The PDK used here is IHP SG13G2 with a modified .lib file: the timing, capacitance and power values were changed, while the .lef, .gds and wire RC files are unchanged. All results below are for the modified .lib, and differ from what the original PDK gives.

==> config.mk <==
export PLATFORM = ihp-sg13g2
export DESIGN_NAME = dna_syn_stream
export DESIGN_NICKNAME = d
export VERILOG_FILES = /design/src/rtl/dna_pkg.sv /design/src/rtl/dna_sym_hist.sv /design/src/rtl/dna_syn_stream.sv
export SDC_FILE = /design/constraint.sdc
export NUM_CORES = 1
export LEC_CHECK = 0
export BUFFER_PORTS_ARGS = -buffer_cell sg13g2_buf_2
export CORE_UTILIZATION = 43
export CTS_CLUSTER_SIZE = 8
export DETAILED_ROUTE_END_ITERATION = 10
export GPL_ROUTABILITY_DRIVEN = 1
export GPL_TIMING_DRIVEN = 0
export LIB_FILES = /design/modified/sg13g2_stdcell_typ_1p20V_25C.lib
export SYNTH_ARGS = -nofsm -noshare
export SYNTH_HDL_FRONTEND = slang
export SYNTH_SLANG_ARGS = --single-unit
==> constraint.sdc <==
create_clock -name clk -period 2.3 [get_ports clk]
set_input_delay 0.46 -clock clk [delete_from_list [all_inputs] [get_ports clk]]
set_output_delay 0.46 -clock clk [all_outputs]
set_load 0.03 [all_outputs]
==> src/rtl/dna_pkg.sv <==
// Shared definitions for the DNA syndrome stream: symbol type, the
// nucleotide encodings and the syndrome engine state enum.
package dna_pkg;

    typedef logic [1:0] sym_t;

    localparam sym_t SYM_A = 2'd0;
    localparam sym_t SYM_C = 2'd1;
    localparam sym_t SYM_G = 2'd2;
    localparam sym_t SYM_T = 2'd3;

    typedef enum logic {
        ACCUM = 1'b0,
        HOLD  = 1'b1
    } syn_state_t;

endpackage

==> src/rtl/dna_sym_hist.sv <==
// Per-word symbol histogram. Holds one counter per symbol value and reports
// how many symbols already seen in the word are strictly greater than i_sym,
// which is the inversion increment contributed by i_sym.
module dna_sym_hist
    import dna_pkg::*;
#(
    parameter int N = 6
) (
    input  logic                       clk,
    input  logic                       i_clr,
    input  logic                       i_inc,
    input  sym_t                       i_sym,
    output logic [$clog2(N+1)-1:0]     o_gt_cnt
);

    localparam int CW = $clog2(N + 1);

    logic [CW-1:0] r_hist [4];

    // Count accepted symbols per value; clear wins over increment.
    always_ff @(posedge clk) begin
        if (i_clr) begin
            for (int v = 0; v < 4; v++) begin
                r_hist[v] <= '0;
            end
        end else if (i_inc) begin
            r_hist[i_sym] <= r_hist[i_sym] + CW'(1);
        end
    end

    // Sum the counters above i_sym; total is bounded by N-1 so CW bits suffice.
    always_comb begin
        o_gt_cnt = '0;
        for (int v = 0; v < 4; v++) begin
            if (2'(v) > i_sym) begin
                o_gt_cnt = o_gt_cnt + r_hist[v];
            end
        end
    end

endmodule

==> src/rtl/dna_syn_stream.sv <==
// Streaming inversion / VT syndrome engine for N-symbol quaternary words.
// Optional macro DNA_SYN_MOD_EN: keep both sums as residues mod MOD;
// without it the sums wrap modulo 2^OUT_W and MOD is only range-checked.
module dna_syn_stream
    import dna_pkg::*;
#(
    parameter int N     = 6,
    parameter int OUT_W = 14,
    parameter int MOD   = 7
) (
    input  logic             clk,
    input  logic             rst,
    input  logic             in_valid,
    output logic             in_ready,
    input  logic [1:0]       in_sym,
    input  logic             in_last,
    output logic             out_valid,
    input  logic             out_ready,
    output logic [OUT_W-1:0] inv_sum,
    output logic [OUT_W-1:0] vt_sum,
    output logic             frame_err
);

    localparam int IW = $clog2(N + 1);
    localparam int VW = $clog2(3 * N + 1);

    if (N < 2 || MOD < 2) begin : g_param_chk
        $error("dna_syn_stream: N and MOD must both be at least 2");
    end

    syn_state_t       r_state;
    syn_state_t       w_next;
    logic [IW-1:0]    r_idx;
    logic [OUT_W-1:0] r_inv;
    logic [OUT_W-1:0] r_vt;
    logic             r_ferr;

    logic             w_xfer;
    logic             w_done;
    logic             w_last_idx;
    logic             w_close;
    logic [IW-1:0]    w_gt;
    logic [VW-1:0]    w_vt_inc;
    logic [OUT_W-1:0] w_inv_nx;
    logic [OUT_W-1:0] w_vt_nx;

    assign w_xfer     = in_valid && in_ready;
    assign w_done     = out_valid && out_ready;
    assign w_last_idx = (r_idx == IW'(N));
    assign w_close    = w_xfer && (w_last_idx || in_last);
    // i*s never exceeds 3N, so VW bits hold the product exactly.
    assign w_vt_inc   = VW'(r_idx) * VW'(in_sym);

    dna_sym_hist #(.N(N)) u_hist (
        .clk      (clk),
        .i_clr    (rst || w_done),
        .i_inc    (w_xfer),
        .i_sym    (sym_t'(in_sym)),
        .o_gt_cnt (w_gt)
    );

`ifdef DNA_SYN_MOD_EN
    localparam logic [OUT_W:0] MOD_W = (OUT_W + 1)'(MOD);

    // Fold a raw increment into [0, MOD).
    function automatic logic [OUT_W-1:0] mod_reduce(input logic [31:0] x);
        return OUT_W'(x % MOD);
    endfunction

    // Add two residues; one conditional subtract keeps the result below MOD.
    function automatic logic [OUT_W-1:0] mod_add(input logic [OUT_W-1:0] acc,
                                                 input logic [OUT_W-1:0] inc);
        logic [OUT_W:0] s;
        s = {1'b0, acc} + {1'b0, inc};
        if (s >= MOD_W) begin
            s = s - MOD_W;
        end
        return s[OUT_W-1:0];
    endfunction

    assign w_inv_nx = mod_add(r_inv, mod_reduce(32'(w_gt)));
    assign w_vt_nx  = mod_add(r_vt, mod_reduce(32'(w_vt_inc)));
`else
    assign w_inv_nx = r_inv + OUT_W'(w_gt);
    assign w_vt_nx  = r_vt + OUT_W'(w_vt_inc);
`endif

    // State register.
    always_ff @(posedge clk) begin
        if (rst) begin
            r_state <= ACCUM;
        end else begin
            r_state <= w_next;
        end
    end

    // Next state: close a word into HOLD, leave HOLD on the output handshake.
    always_comb begin
        w_next = r_state;
        case (r_state)
            ACCUM:   if (w_close)   w_next = HOLD;
            HOLD:    if (out_ready) w_next = ACCUM;
            default: w_next = ACCUM;
        endcase
    end

    // Handshake outputs decoded from state.
    always_comb begin
        in_ready  = (r_state == ACCUM);
        out_valid = (r_state == HOLD);
    end

    // Index and syndrome accumulators; the word restarts at index 1 on reset or handshake.
    always_ff @(posedge clk) begin
        if (rst || w_done) begin
            r_idx  <= IW'(1);
            r_inv  <= '0;
            r_vt   <= '0;
            r_ferr <= 1'b0;
        end else if (w_xfer) begin
            r_idx <= r_idx + IW'(1);
            r_inv <= w_inv_nx;
            r_vt  <= w_vt_nx;
            if (w_close) begin
                // Framing is wrong exactly when in_last and "index reached N" disagree.
                r_ferr <= in_last ^ w_last_idx;
            end
        end
    end

    assign inv_sum   = r_inv;
    assign vt_sum    = r_vt;
    assign frame_err = r_ferr;

endmodule
==> ihp-sg13g2_excerpts/config.mk <==
# Some lines of ihp-sg13g2/config.mk
# The design's config.mk overrides what is set with ?=.
export DONT_USE_CELLS += \
sg13g2_lgcp_1 \
sg13g2_sighold \
sg13g2_slgcp_1 \
sg13g2_dfrbp_2
export IO_PLACER_V ?= Metal2
export IO_PLACER_H ?= Metal3
export MIN_ROUTING_LAYER    ?= Metal2
export MAX_ROUTING_LAYER    ?= Metal5
==> ihp-sg13g2_excerpts/tech.lef <==
# Some lines of ihp-sg13g2/lef/sg13g2_tech.lef
LAYER Metal2
  TYPE ROUTING ;
  DIRECTION VERTICAL ;
  PITCH 0.48 ;
  WIDTH 0.20 ;
END Metal2
LAYER Metal3
  TYPE ROUTING ;
  DIRECTION HORIZONTAL ;
  PITCH 0.42 ;
  WIDTH 0.20 ;
END Metal3
LAYER Metal4
  TYPE ROUTING ;
  DIRECTION VERTICAL ;
  PITCH 0.48 ;
  WIDTH 0.20 ;
END Metal4
LAYER Metal5
  TYPE ROUTING ;
  DIRECTION HORIZONTAL ;
  PITCH 0.42 ;
  WIDTH 0.20 ;
END Metal5
# Some lines of ihp-sg13g2/lef/sg13g2_stdcell.lef
SITE CoreSite
  CLASS CORE ;
  SIZE 0.48 BY 3.78 ;
END CoreSite
==> ihp-sg13g2_excerpts/setRC.tcl <==
# Some lines of ihp-sg13g2/setRC.tcl
# Resistance in kohm and capacitance in pF, per um of wire. Final timing uses extracted values instead.
set_layer_rc -layer Metal2 -resistance 2.53519E-03 -capacitance 1.69121E-04
set_layer_rc -layer Metal3 -resistance 1.54329E-03 -capacitance 1.82832E-04
set_layer_rc -layer Metal4 -resistance 6.31424E-04 -capacitance 1.66454E-04
set_layer_rc -layer Metal5 -resistance 6.84051E-04 -capacitance 8.57431E-05
set_wire_rc -signal -resistance 2.07259E-03 -capacitance 1.73072E-04
set_wire_rc -clock -resistance 2.48603E-03 -capacitance 1.44812E-04
==> ihp-sg13g2_excerpts/modified/cells.lib <==
/* Modified .lib (not the original IHP SG13G2 values) */
/* Excerpt of the modified library that the flow read. It holds, for a selection of cell families,
   the type with the most instances after synthesis of run 1. It also covers part of the worst setup
   path after synthesis of run 1. Some of that path's arcs have their delay table, with only the
   index points near the path's slews and loads. Of an arc's conditions, only those that set its
   delay on the path are kept. The other tables are samples, cut to their first index points.
   Everything else is left out. */
/* /design/modified/sg13g2_stdcell_typ_1p20V_25C.lib (modified) */
library (sg13g2_stdcell_typ_1p20V_25C) {
  delay_model : table_lookup;
  capacitive_load_unit (1,pf);
  leakage_power_unit : "1pW";
  time_unit : "1ns";
  voltage_unit : "1V";
  nom_voltage : 1.2;
  power_lut_template (POWER_7x7ds1) {
    variable_1 : input_transition_time;
    variable_2 : total_output_net_capacitance;
  }
  lu_table_template (TIMING_DELAY_7x7ds1) {
    variable_1 : input_net_transition;
    variable_2 : total_output_net_capacitance;
  }
  power_lut_template (passive_POWER_7x1ds1) {
    variable_1 : input_transition_time;
  }
  cell (sg13g2_a21oi_1) {
    area : 9.072;
    cell_leakage_power : 59.528;
    pin (Y) {
      direction : "output";
      function : "!((A1*A2)+B1)";
    }
    pin (A1) {
      direction : "input";
      capacitance : 0.00343587;
    }
    pin (A2) {
      direction : "input";
      capacitance : 0.00347642;
    }
    pin (B1) {
      direction : "input";
      capacitance : 0.00328125;
    }
  }
  cell (sg13g2_a21oi_2) {
    area : 14.5152;
    pin (Y) {
      direction : "output";
      function : "!((A1*A2)+B1)";
      timing () {
        related_pin : "A2";
        timing_sense : negative_unate;
        timing_type : combinational;
        cell_fall (TIMING_DELAY_7x7ds1) {
          index_1 ("0.0186, 0.0966, 0.174");
          index_2 ("0.001, 0.0468");
          values ( \
            "0.0439831, 0.148959", \
            "0.0741965, 0.189337", \
            "0.0935675, 0.224186" \
          );
        }
      }
    }
    pin (A1) {
      direction : "input";
      capacitance : 0.00662687;
    }
    pin (A2) {
      direction : "input";
      capacitance : 0.00693152;
    }
    pin (B1) {
      direction : "input";
      capacitance : 0.00642973;
    }
  }
  cell (sg13g2_and2_1) {
    area : 9.072;
    cell_leakage_power : 66.0528;
    pin (X) {
      direction : "output";
      function : "(A*B)";
    }
    pin (A) {
      direction : "input";
      capacitance : 0.00282224;
    }
    pin (B) {
      direction : "input";
      capacitance : 0.00281509;
    }
  }
  cell (sg13g2_and4_1) {
    area : 14.5152;
    pin (X) {
      direction : "output";
      function : "(A*B*C*D)";
      timing () {
        related_pin : "B";
        timing_sense : positive_unate;
        timing_type : combinational;
        cell_rise (TIMING_DELAY_7x7ds1) {
          index_1 ("0.0966, 0.174, 0.3294");
          index_2 ("0.001, 0.0234");
          values ( \
            "0.199448, 0.305492", \
            "0.229311, 0.33721", \
            "0.2757, 0.387347" \
          );
        }
      }
    }
    pin (A) {
      direction : "input";
      capacitance : 0.00263044;
    }
    pin (B) {
      direction : "input";
      capacitance : 0.00277033;
    }
    pin (C) {
      direction : "input";
      capacitance : 0.00276522;
    }
    pin (D) {
      direction : "input";
      capacitance : 0.00277406;
    }
  }
  cell (sg13g2_buf_1) {
    area : 7.2576;
    cell_leakage_power : 83.8409;
    pin (X) {
      direction : "output";
      function : "A";
    }
    pin (A) {
      direction : "input";
      capacitance : 0.00298767;
    }
  }
  cell (sg13g2_buf_8) {
    area : 23.5872;
    pin (X) {
      direction : "output";
      function : "A";
      timing () {
        related_pin : "A";
        timing_sense : positive_unate;
        timing_type : combinational;
        cell_rise (TIMING_DELAY_7x7ds1) {
          index_1 ("0.0186, 0.0966");
          index_2 ("0.001, 0.1872, 0.312");
          values ( \
            "0.0502834, 0.11584, 0.15532", \
            "0.0843107, 0.150926, 0.190272" \
          );
        }
      }
    }
    pin (A) {
      direction : "input";
      capacitance : 0.0113068;
    }
  }
  cell (sg13g2_dfrbpq_1) {
    area : 48.9888;
    cell_leakage_power : 219.522;
    pin (Q) {
      direction : "output";
      function : "IQ";
      timing () {
        related_pin : "CLK";
        timing_sense : non_unate;
        timing_type : rising_edge;
        cell_rise (TIMING_DELAY_7x7ds1) {
          index_1 ("0.0186, 0.0966");
          index_2 ("0.001, 0.0234");
          values ( \
            "0.153186, 0.217125", \
            "0.190005, 0.254508" \
          );
        }
      }
    }
    pin (CLK) {
      direction : "input";
      capacitance : 0.00362828;
      internal_power () {
        rise_power (passive_POWER_7x1ds1) {
          index_1 ("0.0186, 0.0966, 0.174");
          values ( \
            "0.0106049, 0.0102341, 0.0102594" \
          );
        }
      }
    }
    pin (D) {
      direction : "input";
      capacitance : 0.0018597;
    }
    pin (RESET_B) {
      direction : "input";
      capacitance : 0.00666352;
    }
    ff (IQ,IQN) {
      clear : "RESET_B'";
      clocked_on : "CLK";
      next_state : "D";
    }
  }
  cell (sg13g2_inv_1) {
    area : 5.4432;
    cell_leakage_power : 49.1425;
    pin (Y) {
      direction : "output";
      function : "!(A)";
      timing () {
        related_pin : "A";
        timing_sense : negative_unate;
        timing_type : combinational;
        cell_rise (TIMING_DELAY_7x7ds1) {
          index_1 ("0.0186, 0.0966, 0.174");
          index_2 ("0.001, 0.0234");
          values ( \
            "0.0242663, 0.100178", \
            "0.0470034, 0.150307", \
            "0.058362, 0.190015" \
          );
        }
      }
    }
    pin (A) {
      direction : "input";
      capacitance : 0.00301082;
    }
  }
  cell (sg13g2_mux2_1) {
    area : 18.144;
    cell_leakage_power : 98.5356;
    pin (X) {
      direction : "output";
      function : "(!S*A0)+(S*A1)";
      timing () {
        related_pin : "A0";
        timing_sense : positive_unate;
        timing_type : combinational;
        cell_rise (TIMING_DELAY_7x7ds1) {
          index_1 ("0.0186, 0.0966, 0.174");
          index_2 ("0.001, 0.0234, 0.039");
          values ( \
            "0.0730967, 0.138437, 0.179507", \
            "0.105955, 0.171603, 0.212762", \
            "0.128315, 0.194789, 0.236081" \
          );
        }
      }
    }
    pin (A0) {
      direction : "input";
      capacitance : 0.00264152;
    }
    pin (A1) {
      direction : "input";
      capacitance : 0.00274038;
    }
    pin (S) {
      direction : "input";
      capacitance : 0.00479779;
    }
  }
  cell (sg13g2_nand2_1) {
    area : 7.2576;
    cell_leakage_power : 58.4968;
    pin (Y) {
      direction : "output";
      function : "!(A*B)";
    }
    pin (A) {
      direction : "input";
      capacitance : 0.00308795;
    }
    pin (B) {
      direction : "input";
      capacitance : 0.00318659;
    }
  }
  cell (sg13g2_nand4_1) {
    area : 10.8864;
    pin (Y) {
      direction : "output";
      function : "!(A*B*C*D)";
      timing () {
        related_pin : "D";
        timing_sense : negative_unate;
        timing_type : combinational;
        cell_fall (TIMING_DELAY_7x7ds1) {
          index_1 ("0.0186, 0.0966");
          index_2 ("0.001, 0.0234");
          values ( \
            "0.121946, 0.383508", \
            "0.159927, 0.426278" \
          );
        }
      }
    }
    pin (A) {
      direction : "input";
      capacitance : 0.003072;
    }
    pin (B) {
      direction : "input";
      capacitance : 0.00322106;
    }
    pin (C) {
      direction : "input";
      capacitance : 0.0032411;
    }
    pin (D) {
      direction : "input";
      capacitance : 0.00320929;
    }
  }
  cell (sg13g2_nor2_1) {
    area : 7.2576;
    cell_leakage_power : 70.485;
    pin (Y) {
      direction : "output";
      function : "!(A+B)";
      timing () {
        related_pin : "B";
        timing_sense : negative_unate;
        timing_type : combinational;
        cell_rise (TIMING_DELAY_7x7ds1) {
          index_1 ("0.0186, 0.0966, 0.174");
          index_2 ("0.001, 0.0234");
          values ( \
            "0.0450135, 0.213213", \
            "0.0740642, 0.258049", \
            "0.0897562, 0.30029" \
          );
        }
      }
      internal_power () {
        related_pin : "B";
        rise_power (POWER_7x7ds1) {
          index_1 ("0.0186, 0.0966, 0.174");
          index_2 ("0.001, 0.0234, 0.039");
          values ( \
            "0.00176056, 0.00208986, 0.00209184", \
            "0.00169482, 0.00189022, 0.00191822", \
            "0.00181627, 0.00187279, 0.0018878" \
          );
        }
      }
    }
    pin (A) {
      direction : "input";
      capacitance : 0.00337515;
    }
    pin (B) {
      direction : "input";
      capacitance : 0.00324016;
    }
  }
  cell (sg13g2_o21ai_1) {
    area : 9.072;
    cell_leakage_power : 75.984;
    pin (Y) {
      direction : "output";
      function : "!((A1+A2)*B1)";
      timing () {
        related_pin : "A1";
        timing_sense : negative_unate;
        timing_type : combinational;
        cell_rise (TIMING_DELAY_7x7ds1) {
          index_1 ("0.0186, 0.0966");
          index_2 ("0.001, 0.0234, 0.039");
          values ( \
            "0.0949149, 0.31755, 0.469997", \
            "0.135395, 0.363565, 0.516414" \
          );
        }
      }
    }
    pin (A1) {
      direction : "input";
      capacitance : 0.00377614;
    }
    pin (A2) {
      direction : "input";
      capacitance : 0.00374147;
    }
    pin (B1) {
      direction : "input";
      capacitance : 0.00359479;
    }
  }
  cell (sg13g2_or3_1) {
    area : 12.7008;
    cell_leakage_power : 73.1538;
    pin (X) {
      direction : "output";
      function : "(A+B+C)";
      timing () {
        related_pin : "A";
        timing_sense : positive_unate;
        timing_type : combinational;
        cell_rise (TIMING_DELAY_7x7ds1) {
          index_1 ("0.0186, 0.0966");
          index_2 ("0.001, 0.0234, 0.039");
          values ( \
            "0.0890878, 0.182432, 0.242752", \
            "0.14551, 0.239398, 0.299663" \
          );
        }
      }
    }
    pin (A) {
      direction : "input";
      capacitance : 0.00308713;
    }
    pin (B) {
      direction : "input";
      capacitance : 0.00300788;
    }
    pin (C) {
      direction : "input";
      capacitance : 0.00285967;
    }
  }
  cell (sg13g2_tiehi) {
    area : 7.2576;
    cell_leakage_power : 33.0977;
    pin (L_HI) {
      direction : "output";
      function : "1";
    }
  }
  cell (sg13g2_xor2_1) {
    area : 14.5152;
    cell_leakage_power : 86.864;
    pin (X) {
      direction : "output";
      function : "(A^B)";
      timing () {
        related_pin : "B";
        timing_sense : positive_unate;
        timing_type : combinational;
        when : "!A";
        cell_fall (TIMING_DELAY_7x7ds1) {
          index_1 ("0.0966, 0.174, 0.3294");
          index_2 ("0.001, 0.0234, 0.039");
          values ( \
            "0.129005, 0.200714, 0.24153", \
            "0.153448, 0.226962, 0.268266", \
            "0.188102, 0.265204, 0.306587" \
          );
        }
      }
      internal_power () {
        related_pin : "B";
        rise_power (POWER_7x7ds1) {
          index_1 ("0.0186, 0.0966");
          index_2 ("0.001, 0.0234, 0.039");
          values ( \
            "0.00482401, 0.00453976, 0.00439281", \
            "0.00435092, 0.00431324, 0.00421829" \
          );
        }
      }
    }
    pin (A) {
      direction : "input";
      capacitance : 0.00746885;
    }
    pin (B) {
      direction : "input";
      capacitance : 0.00667629;
    }
  }
}
# results with the modified .lib
Word level (Yosys, flattened, before mapping)
Memories as Yosys holds them, arrays and structs flattened. Index checks and enable logic that the tools add are counted.

Input bits: 7. Logic and storage cells: 40. Memories: 1. Register bits: 33. Output and inout bits: 31. Bits in writable memories: 12.

Memory list: u_hist.r_hist (depth 4, bits a word 3, rd ports 4, clocked after memory_dff 0, wr ports 4, RTL line dna_sym_hist.sv:18) `logic [CW-1:0] r_hist [4];`.

Bitwise logic cells: 2. $add $sub $neg: 6. Multipliers: 1. Equal/unequal tests: 1. Multiplexer cells: 14. Reduce and logical (&&, ||, !) cells: 7. Magnitude comparators: 3.

Operators by type and width (number): 14-bit by 3-bit adder with 14-bit output (1); 14-bit by 5-bit adder with 14-bit output (1); 3-bit two-way mux (4); 1-bit two-way mux (8); 3-bit by 1-bit adder with 3-bit output (second input constant) (2); 3-bit adder (2); 3-bit by 2-bit multiplier with 5-bit output (1); 2-bit > comparator (first input constant) (2); 3-bit equality test (second input constant) (1); 1-bit logical AND (3); 3-bit OR reduction (1); 1-bit by 2-bit > comparator with 1-bit output (first input constant) (1); 1-bit logical OR (2); 2-bit two-way mux (1); 1-bit one-hot mux with 2 select lines (1); 2-bit AND reduction (1); 1-bit inverter (1); 1-bit bitwise XOR (1).

Logic depth before layout (Yosys ltp)
Gate-level depths: netlist of run 1.

Depth after elaboration: 7. Depth in mapped cells: 11. Depth with buffers taken out: 9.

Cells and area by module
A second synthesis of run 1 with hierarchy kept.

Cell total of the unflattened synthesis: 335. Area total of the unflattened synthesis: 5216.2 um^2.

By module, submodules not included: dna_syn_stream (times used 1, sequential area each 1616.6 um^2, cells an instance 236, area an instance 3677.6 um^2); dna_sym_hist (times used 1, sequential area each 587.9 um^2, cells an instance 99, area an instance 1538.5 um^2).

Worst setup path before layout of run 1
Ideal clock, no wire load.

Path type: input to register. From: in in_sym[0]. To: reg r_vt[13] (netlist: vt_sum[13]). Arrival: 2.205 ns. Path slack: -0.031 ns. Stages on the path: 11. Path buffers: 2. Setup time: 0.126 ns. Data required time: 2.174 ns. Cell sequence: buf_8 a21oi_2 o21ai_1 and2_1 nand4_1 o21ai_1 and4_1 buf_4 nand4_1 xor2_1 nor2_1.

Longest elaborated chain between the ends: 2.

Ends and longest elaborated chain: start: declaration (RTL line dna_syn_stream.sv:15) `input logic [1:0] in_sym,`; 3-bit by 2-bit multiplier with 5-bit output (RTL line dna_syn_stream.sv:52) `assign w_vt_inc = VW'(r_idx) * VW'(in_sym);`; 14-bit by 5-bit adder with 14-bit output (RTL line dna_syn_stream.sv:85) `assign w_vt_nx = r_vt + OUT_W'(w_vt_inc);`; end signal: assignment (RTL line dna_syn_stream.sv:123) `r_vt <= w_vt_nx;`; end: declaration (RTL line dna_syn_stream.sv:35) `logic [OUT_W-1:0] r_vt;`.

No other way between the ends. A chain may end at the register's enable or synchronous reset.

Worst setup path in the final report of run 1
Ends and elaborated chain as after synthesis.

Cells and area after synthesis of run 1, for the excerpt's cell types
Cells by type: nor2_1 (number 46, area 333.8 um^2); dfrbpq_1 (number 45, area 2204.5 um^2); nand2_1 (number 33, area 239.5 um^2); o21ai_1 (number 26, area 235.9 um^2); and2_1 (number 20, area 181.4 um^2); xor2_1 (number 19, area 275.8 um^2); a21oi_1 (number 19, area 172.4 um^2); mux2_1 (number 12, area 217.7 um^2); nand4_1 (number 10, area 108.9 um^2); buf_1 (number 9, area 65.3 um^2); inv_1 (number 9, area 49.0 um^2); and4_1 (number 4, area 58.1 um^2); buf_8 (number 2, area 47.2 um^2); a21oi_2 (number 2, area 29.0 um^2); or3_1 (number 2, area 25.4 um^2); tiehi (number 1, area 7.3 um^2); other types (20) (number 87, area 1081.3 um^2); total (number 346, area 5332.4 um^2).

Slew, load and delay along the worst setup path after synthesis of run 1
Ideal clock, no wire load.

Path type: input to register. Arrival at the input port: 0.4600 ns.

Arc by arc: buf_8 (arc A -> X, transitions rise -> rise, input transition 0.0000 ns, output load 0.0382 pF, arc delay 0.0552 ns); a21oi_2 (arc A2 -> Y, transitions rise -> fall, input transition 0.0284 ns, output load 0.0037 pF, arc delay 0.0540 ns); o21ai_1 (arc A1 -> Y, transitions fall -> rise, input transition 0.0728 ns, output load 0.0090 pF, arc delay 0.2038 ns); and2_1 (arc A -> X, transitions rise -> rise, input transition 0.1841 ns, output load 0.0033 pF, arc delay 0.1638 ns); nand4_1 (arc D -> Y, transitions rise -> fall, input transition 0.0427 ns, output load 0.0071 pF, arc delay 0.2049 ns); o21ai_1 (arc A2 -> Y, transitions fall -> rise, input transition 0.2110 ns, output load 0.0095 pF, arc delay 0.2647 ns); and4_1 (arc B -> X, transitions rise -> rise, input transition 0.2187 ns, output load 0.0051 pF, arc delay 0.2626 ns); buf_4 (arc A -> X, transitions rise -> rise, input transition 0.0638 ns, output load 0.0264 pF, arc delay 0.1044 ns); nand4_1 (arc C -> Y, transitions rise -> fall, input transition 0.0403 ns, output load 0.0066 pF, arc delay 0.1924 ns); xor2_1 (arc B -> X, transitions fall -> fall, input transition 0.1928 ns, output load 0.0032 pF, arc delay 0.1648 ns); nor2_1 (arc B -> Y, transitions fall -> rise, input transition 0.0800 ns, output load 0.0018 pF, arc delay 0.0747 ns).

Arrival: 2.2051 ns. Data required time: 2.1740 ns. Path slack: -0.0311 ns.

# results with the modified .lib
==> results.py, run 1 <==
metrics = {
    "routing": {
        "drt_iter0_markers": 208,
        "routed_wl_um": 11290,
        "dr.pass1.iters": 4,
        "num_vias": 2889,
        "metal3_length_um": 4812,
        "wl_per_cell_um": 22.22,
        "vias_per_cell": 5.687,
        "metal4_length_um": 531,
        "antenna_left": 0,
        "drc": 0,
        "wl_metal2_um": 5944,
    },
    "clock_network": {
        "clock_latency_ns": 0.22,
        "clk_pin_slew_worst_paths_ns": 0.04,
        "cts_tree": "done",
        "cts-root-buf": "buf_4",
        "cts.path.max_buffers": 2,
        "cts_hold_buf": 0,
        "cts.sinks": 45,
        "cts_htree_levels": 3,
        "cts_inserted_buffers": 9,
    },
    "placed_design": {
        "port_buffers": 37,
        "post-place-ws_ns": -0.7025,
        "dpl.hpwl_um": 8069,
        "gp_congestion": 0.4737,
    },
    "worst_hold_path": {
        "hold_path_class": "reg2reg",
        "hold_start": "frame_err",
    },
    "yosys": {
        "ys_ff_latch": 45,
        "ys_warn_count": 1,
        "synth_area_um2": 5333,
        "synth_flop_cell": "dfrbpq_1",
        "syn_inst": 346,
        "synth_comb_area_leader": "simple AND/OR/NAND/NOR gates",
        "yosys-top-cells-count": "nor2_1, dfrbpq_1, nand2_1",
        "yosysSeqAreaShare_pct": 41.34,
        "synthDistinctLibCells": 36,
        "yosysMostFrequentCell": "nor2_1",
        "syn_area_per_cell_um2": 15.41,
        "yosysTopAreaCell": "dfrbpq_1",
        "synth_xor_xnor_area_share_pct": 8.983,
        "yosys.area_share.simple_pct": 27.36,
        "yosys.area.top_type_share_pct": 41.34,
        "muxShareOfSynthArea_pct": 6.227,
        "synth_area_leaders": "dfrbpq_1, nor2_1, xor2_1, nand2_1, o21ai_1",
        "synth_compound_area_share_pct": 11.87,
    },
    "run": {
        "maxCapViolations": 0,
    },
    "floorplan": {
        "die_area_um2": 21420,
        "dieHeight_um": 146.4,
        "num_rows": 29,
        "coreArea_um2": 12150,
        "taps": 0,
        "initial_core_util_pct": 43.87,
        "die_w_um": 146.4,
        "pin_count": 38,
    },
    "cells_and_area": {
        "antenna_cells": 0,
        "drive_gt1_share_pct": 19.88,
        "final_nets": 514,
        "syn2layout_area_growth_pct": 29.26,
    },
    "power_and_ir_drop": {
        "p_sw_mw": 0.3763,
        "clkPwrFrac_pct": 23.1,
        "p_leak_nw": 206.5,
        "worst_ir_drop_vdd_uv": 4595,
        "comb_power_share_pct": 14.1,
        "p_per_area_nw_per_um2": 245.9,
        "p_seq_share_pct": 62.8,
        "intPower_mw": 1.318,
        "switching_share_pct": 22.20,
    },
    "timing": {
        "fin_crit_ns": 2.389,
        "fin_skew_ns": 0.005118,
        "worst_slew_pin_slew_ns": 0.2965,
        "setup_ws_ns": -0.08945,
        "final_max_slew_viol_count": 0,
        "fmax_mhz": 418.5,
        "hold_viol_final": 0,
        "slew-limit-headroom_pct": 88.17,
        "holdWs_ns": 0.3405,
        "drv_fanout": 0,
        "finalCritPeriodShare_pct": 103.9,
        "rsz0062_at_grt": "yes",
        "setup_viol": 15,
    },
    "setup_path": {
        "cp-startpoint": "in_sym[0]",
        "r2r-start": "r_idx[1]",
        "crit_type": "in2reg",
        "cp-end-kind": "register",
        "crit_path_start_kind": "primary input",
        "crit_fanout": 6,
        "required_ns": 2.39,
        "cp.arrival_ns": 2.48,
    },
    "grt": {
        "grt_busiest_layer": "Metal2",
        "grt_pass1_vias": 2837,
        "grt_max_degree": 9,
        "gr-usage-all-layers_pct": 7.248,
        "grt_use_metal2_pct": 19.02,
        "grt.metal4_usage_pct": 0.4751,
        "antenna_found_initial": 0,
        "use_metal3_pct": 10.60,
        "gr-total-overflow": 0,
        "grt_pass1_wl_um": 17830,
    },
    "outcome": {
        "status": "complete, but fails checks",
        "violations": "setup timing",
    },
}
==> final timing paths <==
path / end / slack, ns / depth (start not counted)
hold reg to reg: frame_err / 0.34 / 2
setup / recovery: vt_sum[13] / -0.09 / 14
hold / removal: frame_err / 0.34 / 2
setup reg to reg: vt_sum[13] / 0.02 / 12
==> through the flow <==
step	setup TNS [ns]	cell area, µm²	util, %	cells	total power [mW]
6_report	-0.7257	6893	56.71	508	1.695
5_1_grt	-2.324	6893	56.71	508	1.764
4_1_cts	-0.005028	6719	55.28	503	1.687
3_5_place_dp	-10.79	6104	50.22	443	1.260
3_3_place_gp	-6.393	5988	49.26	427	1.248
2_1_floorplan	-0.01970	5652	-	390	1.201
==> registers in the layout (all words and copies together), names as in the netlist <==
| name | cells |
|---|---|
| frame_err | 1 |
| inv_sum | 14 |
| out_valid | 1 |
| r_idx | 3 |
| u_hist.r_hist | 12 |
| vt_sum | 14 |
==> routing by layer <==
metal / share of wire, % / vias to the layer above
Metal4: 4.7 / 0
Metal1: - / 1508
Metal5: 0 / -
Metal2: 53 / 1296
Metal3: 43 / 85
==> cell families after synthesis <==
kind of cell / after synthesis
buffers and inverters: 25
DFF: 45
and+or+nand+nor: 165
AOI/OAI and AO/OA: 62
muxes: 15
xor gates and xnor gates: 33
other: 1
==> power groups by stage <==
stage               sequential, mW  clock [mW]  combinational (mW)
finish                        1.06       0.392               0.239
global route                  1.07       0.436               0.262
CTS                           1.06       0.403               0.220
detailed placement            1.08           0               0.183
global placement              1.08           0               0.171
floorplan                     1.08           0               0.120
==> final cells by class <==
| class | instances | area, µm² |
|---|---|---|
| multi-input cells | 275 | 2977 |
| plain buffers | 16 | 197.8 |
| clock buffers | 12 | 157.9 |
| fillers | 713 | 5262 |
| flip-flops and latches | 45 | 2212 |
| inverters | 9 | 48.99 |
| tie cells | 45 | 326.6 |
| repair buffers | 106 | 972.5 |
==> cells in the final DEF (no fill, tap or decap), types with 3 or more instances in the layout <==
cell,count
nor2b_1,3
dfrbpq_1,41
nor3_2,3
nand2_2,3
a221oi_1,5
and3_1,4
xnor2_1,14
xor2_1,19
buf_2,55
o21ai_1,26
a21oi_2,7
nor4_1,3
buf_4,15
and2_1,20
dfrbpq_2,4
and4_1,4
buf_1,59
mux4_1,3
nand2_1,30
inv_1,9
mux2_1,12
a21o_1,6
a22oi_1,3
nor2_1,44
nand3_1,17
a21oi_1,14
tiehi,45
buf_16,3
nand2b_1,8
nor2b_2,4
nand4_1,10
==> critical path, stage by stage <==
cell	delay, ns
buf_16	0.05
buf_16	0.06
buf_16	0.06
a21oi_2	0.05
o21ai_1	0.24
and2_1	0.21
nand4_1	0.25
buf_2	0.13
o21ai_1	0.17
and4_1	0.26
buf_4	0.11
nand4_1	0.17
xor2_1	0.16
nor2_1	0.09
==> what timing repair did <==
item,4_1_cts,5_1_grt
gates resized for setup,25,23
endpoints found under the setup margin,20,20
pin swaps,23,26
setup buffers,50,16
Power figures use the tool's default switching activity.
==> run 2: changes to the inputs <==
==> constraint.sdc (replaced) <==
create_clock -name clk -period 2.3 [get_ports clk]
set_input_delay 0.46 -clock clk [delete_from_list [all_inputs] [get_ports clk]]
set_output_delay 0.46 -clock clk [all_outputs]
set_load 0.02 [all_outputs]
# results with the modified .lib
==> results.py, run 2 (synthesized netlist as in run 1, its figures left out) <==
metrics = {
    "floorplan": {
        "taps": 0,
        "die_area_um2": 21420,
        "initial_core_util_pct": 43.87,
        "num_rows": 29,
        "dieHeight_um": 146.4,
        "coreArea_um2": 12150,
        "pin_count": 38,
        "die_w_um": 146.4,
    },
    "placed_design": {
        "place_inst": 443,
        "dpl.hpwl_um": 7907,
        "placed_area_um2": 6104,
        "gp_congestion": 0.4800,
        "port_buffers": 37,
    },
    "clock_network": {
        "cts_tree": "done",
        "clk_pin_slew_worst_paths_ns": 0.05,
        "clock_latency_ns": 0.22,
        "cts.path.max_buffers": 2,
        "cts_htree_levels": 3,
        "cts.sinks": 45,
        "cts-root-buf": "buf_4",
        "cts_inserted_buffers": 9,
    },
    "cells_and_area": {
        "finalNonFillerCells": 498,
        "filler_cell_count": 704,
        "antenna_cells": 0,
        "finalInstanceArea_um2": 6835,
        "drive_gt1_share_pct": 19.68,
        "multiInputGateArea_um2": 2945,
        "final_nets": 504,
        "final_common_cell": "buf_2",
        "layout_common_cells": "buf_2, buf_1, nor2_1, tiehi, dfrbpq_1",
        "syn2layout_area_growth_pct": 28.17,
        "ff_latch_area_um2": 2212,
        "postLayoutCoreUtil_pct": 56.23,
    },
    "power_and_ir_drop": {
        "p_sw_mw": 0.3628,
        "p_leak_nw": 209.9,
        "p_seq_share_pct": 63.7,
        "clkPwrFrac_pct": 23.3,
        "p_per_area_nw_per_um2": 244.6,
        "intPower_mw": 1.309,
        "total_power_mw": 1.672,
        "switching_share_pct": 21.70,
        "worst_ir_drop_vdd_uv": 5921,
        "comb_power_share_pct": 13.0,
    },
    "timing": {
        "drv_fanout": 0,
        "setup_ws_ns": -0.01977,
        "hold_viol_final": 0,
        "slew-limit-headroom_pct": 88.15,
        "finalCritPeriodShare_pct": 100.9,
        "fmax_mhz": 431.1,
        "holdWs_ns": 0.3348,
        "fin_skew_ns": 0.005290,
        "fin_crit_ns": 2.320,
        "final_max_slew_viol_count": 0,
        "setup_viol": 1,
        "worst_slew_pin_slew_ns": 0.2970,
        "rsz0062_at_grt": "yes",
    },
    "worst_hold_path": {
        "hold_path_class": "reg2reg",
        "hold_start": "frame_err",
    },
    "routing": {
        "antenna_left": 0,
        "num_vias": 2796,
        "dr.pass1.iters": 4,
        "wl_per_cell_um": 21.87,
        "vias_per_cell": 5.614,
        "drt_iter0_markers": 168,
        "drc": 0,
        "routed_wl_um": 10890,
    },
    "grt": {
        "grt_max_degree": 9,
        "grt_pass1_vias": 2832,
        "gr-total-overflow": 0,
        "gr-usage-all-layers_pct": 7.033,
        "grt_pass1_wl_um": 17500,
        "antenna_found_initial": 0,
    },
    "outcome": {
        "violations": "setup timing",
        "status": "complete, but fails checks",
    },
    "setup_path": {
        "cp-startpoint": "in_sym[0]",
        "cp-end-kind": "register",
        "cp.arrival_ns": 2.41,
        "crit_type": "in2reg",
        "required_ns": 2.39,
        "crit_path_end": "vt_sum[4]",
        "r2r-start": "r_idx[1]",
        "crit_path_start_kind": "primary input",
        "r2r_slack_ns": 0.02,
        "r2r_cells": 19,
        "crit_fanout": 5,
        "rr_endpoint": "vt_sum[4]",
    },
    "run": {
        "maxCapViolations": 0,
    },
}
==> run 2: cell types whose count changed in the layout (fill, tap and decap cells not counted), sizes merged <==
cell / previous run / this run
buf: 134 / 124
==> run 2: cell type report <==
type,instances,share of cell area [%]
multi-input cells,275,43.08
flip-flops and latches,45,32.36
repair buffers,97,14.15
tie cells,45,4.778
plain buffers,15,2.602
clock buffers,12,2.310
inverters,9,0.7168
==> run 2: metrics by stage <==
step | setup TNS [ns] | setup slack [ns]
2_1_floorplan | -0.009780 | -0.009780
3_3_place_gp | -6.259 | -0.4122
3_5_place_dp | -10.29 | -0.6355
4_1_cts | 0 | 0.002815
5_1_grt | -1.193 | -0.1060
6_report | -0.01977 | -0.01977
==> run 2: critical path: stages <==
cell and delay [ns]:
buf_16 0.05, buf_16 0.06, a21oi_2 0.06, o21ai_1 0.20, and2_1 0.17, nand4_1 0.21
buf_2 0.14, buf_8 0.07, buf_8 0.06, buf_2 0.06, buf_1 0.07, buf_2 0.07
buf_2 0.07, buf_2 0.07, buf_2 0.06, buf_2 0.06, buf_2 0.06, o21ai_1 0.19
xnor2_1 0.14, nor2_1 0.09
==> run 2: layer usage <==
metal	part of all wire (%)	vias to the layer above	wire, µm	track usage (%)
Metal1	-	1488	-	-
Metal2	54	1237	5891	18.59
Metal3	41	71	4500	10.26
Metal4	4.6	0	500	0.3671
Metal5	0	-	0	0
==> run 2: worst min path at each step <==
stage | to | slack, ns | cells after the start
5_1_grt | frame_err | 0.36 | 2
3_5_place_dp | frame_err | 0.32 | 2
2_1_floorplan | u_hist.r_hist[0][1] | 0.30 | 2
3_3_place_gp | u_hist.r_hist[0][2] | 0.33 | 2
4_1_cts | frame_err | 0.34 | 2
6_report | frame_err | 0.33 | 2
==> run 2: power groups by stage <==
stage / registers, mW / clock network [mW] / logic [mW]
after floorplan: 1.08 / 0 / 0.120
after global placement: 1.08 / 0 / 0.165
after detailed placement: 1.08 / 0 / 0.178
after CTS: 1.06 / 0.399 / 0.206
after global routing: 1.07 / 0.432 / 0.238
final: 1.07 / 0.390 / 0.217
==> run 2: what timing repair did <==
item                                    CTS  global route
hold buffers                              0             0
resized for setup                        23            25
hold endpoints to repair                  0             0
setup buffers                            47            15
pin swaps                                29            31
cloned                                    0             0
endpoints found under the setup margin   20            21
==> run 3: changes to the inputs <==
--- a/config.mk
+++ b/config.mk
@@ -12,6 +12,7 @@
 export GPL_ROUTABILITY_DRIVEN = 1
 export GPL_TIMING_DRIVEN = 0
 export LIB_FILES = /design/modified/sg13g2_stdcell_typ_1p20V_25C.lib
+export REMOVE_ABC_BUFFERS = 1
 export SYNTH_ARGS = -nofsm -noshare
 export SYNTH_HDL_FRONTEND = slang
 export SYNTH_SLANG_ARGS = --single-unit
# results with the modified .lib
==> results.py, run 3 (synthesized netlist as in run 1, its figures left out) <==
metrics = {
    "outcome": {
        "status": "finished clean",
    },
    "grt": {
        "antenna_found_initial": 0,
        "gr-usage-all-layers_pct": 6.584,
        "gr-total-overflow": 0,
        "grt_pass1_vias": 2635,
        "grt_max_degree": 9,
        "grt_pass1_wl_um": 16140,
    },
    "setup_path": {
        "cp-end-kind": "register",
        "r2r_cells": 11,
        "crit_path_start_kind": "primary input",
        "crit_top_cell": "buf_16",
        "cp_slowest_cell": "and4_2",
        "crit_type": "in2reg",
        "critPathBufInv": 5,
        "required_ns": 2.40,
        "r2r_slack_ns": 0.10,
        "r2r-start": "r_idx[1]",
        "path_cells": "buf_16 -> buf_16 -> buf_16 -> nor2_2 -> o21ai_1 -> and2_1 -> nand4_1 -> o21ai_1 -> buf_1 -> and4_2 -> buf_2 -> nand3_1 -> xor2_1 -> nor2_1",
        "crit_fanout": 7,
        "rr_endpoint": "vt_sum[9]",
        "critPathTopFamily": "simple AND/OR/NAND/NOR gates",
        "cp.arrival_ns": 2.35,
        "max_stage_delay_ns": 0.26,
    },
    "clock_network": {
        "cts_htree_levels": 3,
        "cts.path.max_buffers": 2,
        "clk_pin_slew_worst_paths_ns": 0.05,
        "cts_tree": "done",
        "clock_latency_ns": 0.22,
        "cts.sinks": 45,
        "cts_inserted_buffers": 9,
        "cts-root-buf": "buf_4",
    },
    "cells_and_area": {
        "antenna_cells": 0,
        "final_common_cell": "buf_1",
        "postLayoutCoreUtil_pct": 56.02,
        "final_nets": 498,
        "syn2layout_area_growth_pct": 27.70,
        "finalNonFillerCells": 492,
        "drive_gt1_share_pct": 17.28,
        "layout_common_cells": "buf_1, nor2_1, buf_2, tiehi, dfrbpq_1",
    },
    "power_and_ir_drop": {
        "comb_power_share_pct": 12.5,
        "p_sw_mw": 0.3644,
        "intPower_mw": 1.307,
        "worst_ir_drop_vdd_uv": 6193,
        "p_per_area_nw_per_um2": 245.6,
        "total_power_mw": 1.672,
        "p_seq_share_pct": 63.6,
        "p_leak_nw": 213.1,
        "clkPwrFrac_pct": 23.9,
        "switching_share_pct": 21.79,
    },
    "placed_design": {
        "port_buffers": 37,
        "dpl.hpwl_um": 7295,
        "gp_congestion": 0.4768,
        "place_inst": 436,
        "post-place-ws_ns": -0.7827,
    },
    "floorplan": {
        "initial_core_util_pct": 43.87,
        "dieHeight_um": 146.4,
        "die_area_um2": 21420,
        "coreArea_um2": 12150,
        "taps": 0,
        "die_w_um": 146.4,
        "pin_count": 38,
        "num_rows": 29,
    },
    "worst_hold_path": {
        "hold_end": "frame_err",
        "hold_depth": 2,
        "hold_start": "frame_err",
        "hold_path_class": "reg2reg",
    },
    "routing": {
        "drc": 0,
        "drt_iter0_markers": 177,
        "wl_per_cell_um": 20.77,
        "routed_wl_um": 10220,
        "dr.pass1.iters": 4,
        "vias_per_cell": 5.549,
        "antenna_left": 0,
        "num_vias": 2730,
    },
    "timing": {
        "fin_skew_ns": 0.007272,
        "finalCritPeriodShare_pct": 98.22,
        "slew-limit-headroom_pct": 89.81,
        "setup_viol": 0,
        "fin_crit_ns": 2.259,
        "worst_slew_pin_slew_ns": 0.2555,
        "final_max_slew_viol_count": 0,
        "rsz0062_at_grt": "yes",
        "drv_fanout": 0,
        "holdWs_ns": 0.3323,
        "fmax_mhz": 442.7,
        "setup_ws_ns": 0.04092,
        "hold_viol_final": 0,
    },
    "run": {
        "maxCapViolations": 0,
    },
}
## run 3: worst max-delay path by stage
stage                   start           to  slack, ns  cells past startpoint
floorplan           in_sym[0]   inv_sum[9]       -0.1                      9
detailed placement  in_sym[0]   vt_sum[13]      -0.78                     13
global placement    in_sym[1]   inv_sum[9]      -0.67                     10
CTS                 in_sym[1]  inv_sum[12]     0.0003                     12
finish              in_sym[0]    vt_sum[9]       0.04                     14
global route        in_sym[0]    vt_sum[9]      -0.06                     14
## run 3: power groups by stage
stage | Sequential [mW] | Clock [mW] | Combinational (mW)
after global placement | 1.08 | 0 | 0.146
after CTS | 1.06 | 0.412 | 0.179
final | 1.06 | 0.400 | 0.209
after floorplan | 1.08 | 0 | 0.0999
after global routing | 1.06 | 0.443 | 0.232
after detailed placement | 1.07 | 0 | 0.168
## run 3: area by class of cell
cell class	count	area (µm²)
fillers	687	5345
flip-flops and latches	45	2210
clock buffers	12	157.9
repair buffers	106	1121
tie cells	45	326.6
multi-input cells	275	2943
inverters	9	50.80
## run 3: layer usage
metal,wire length [µm],global-route usage [%],vias up
Metal5,0,0,-
Metal4,148,0,0
Metal3,4003,9.472,42
Metal2,6068,17.92,1200
Metal1,-,-,1488
## run 3: timing repair
action	4_1_cts	5_1_grt
hold buffers	0	0
pin swaps	16	34
hold endpoints to repair	0	0
resized for setup	16	33
setup buffers	28	21
setup endpoints to repair	22	20
## run 3: metrics by stage
step,setup TNS [ns],cell area (µm²)
2_1_floorplan,-0.6707,5483
3_3_place_gp,-10.70,5819
3_5_place_dp,-13.57,6000
4_1_cts,0,6412
5_1_grt,-0.3651,6809
6_report,0,6809
## run 3: tightest hold or removal path: stages, from the launching register on
cell and delay, ns:
dfrbpq_1 0.19, inv_1 0.04, a221oi_1 0.07
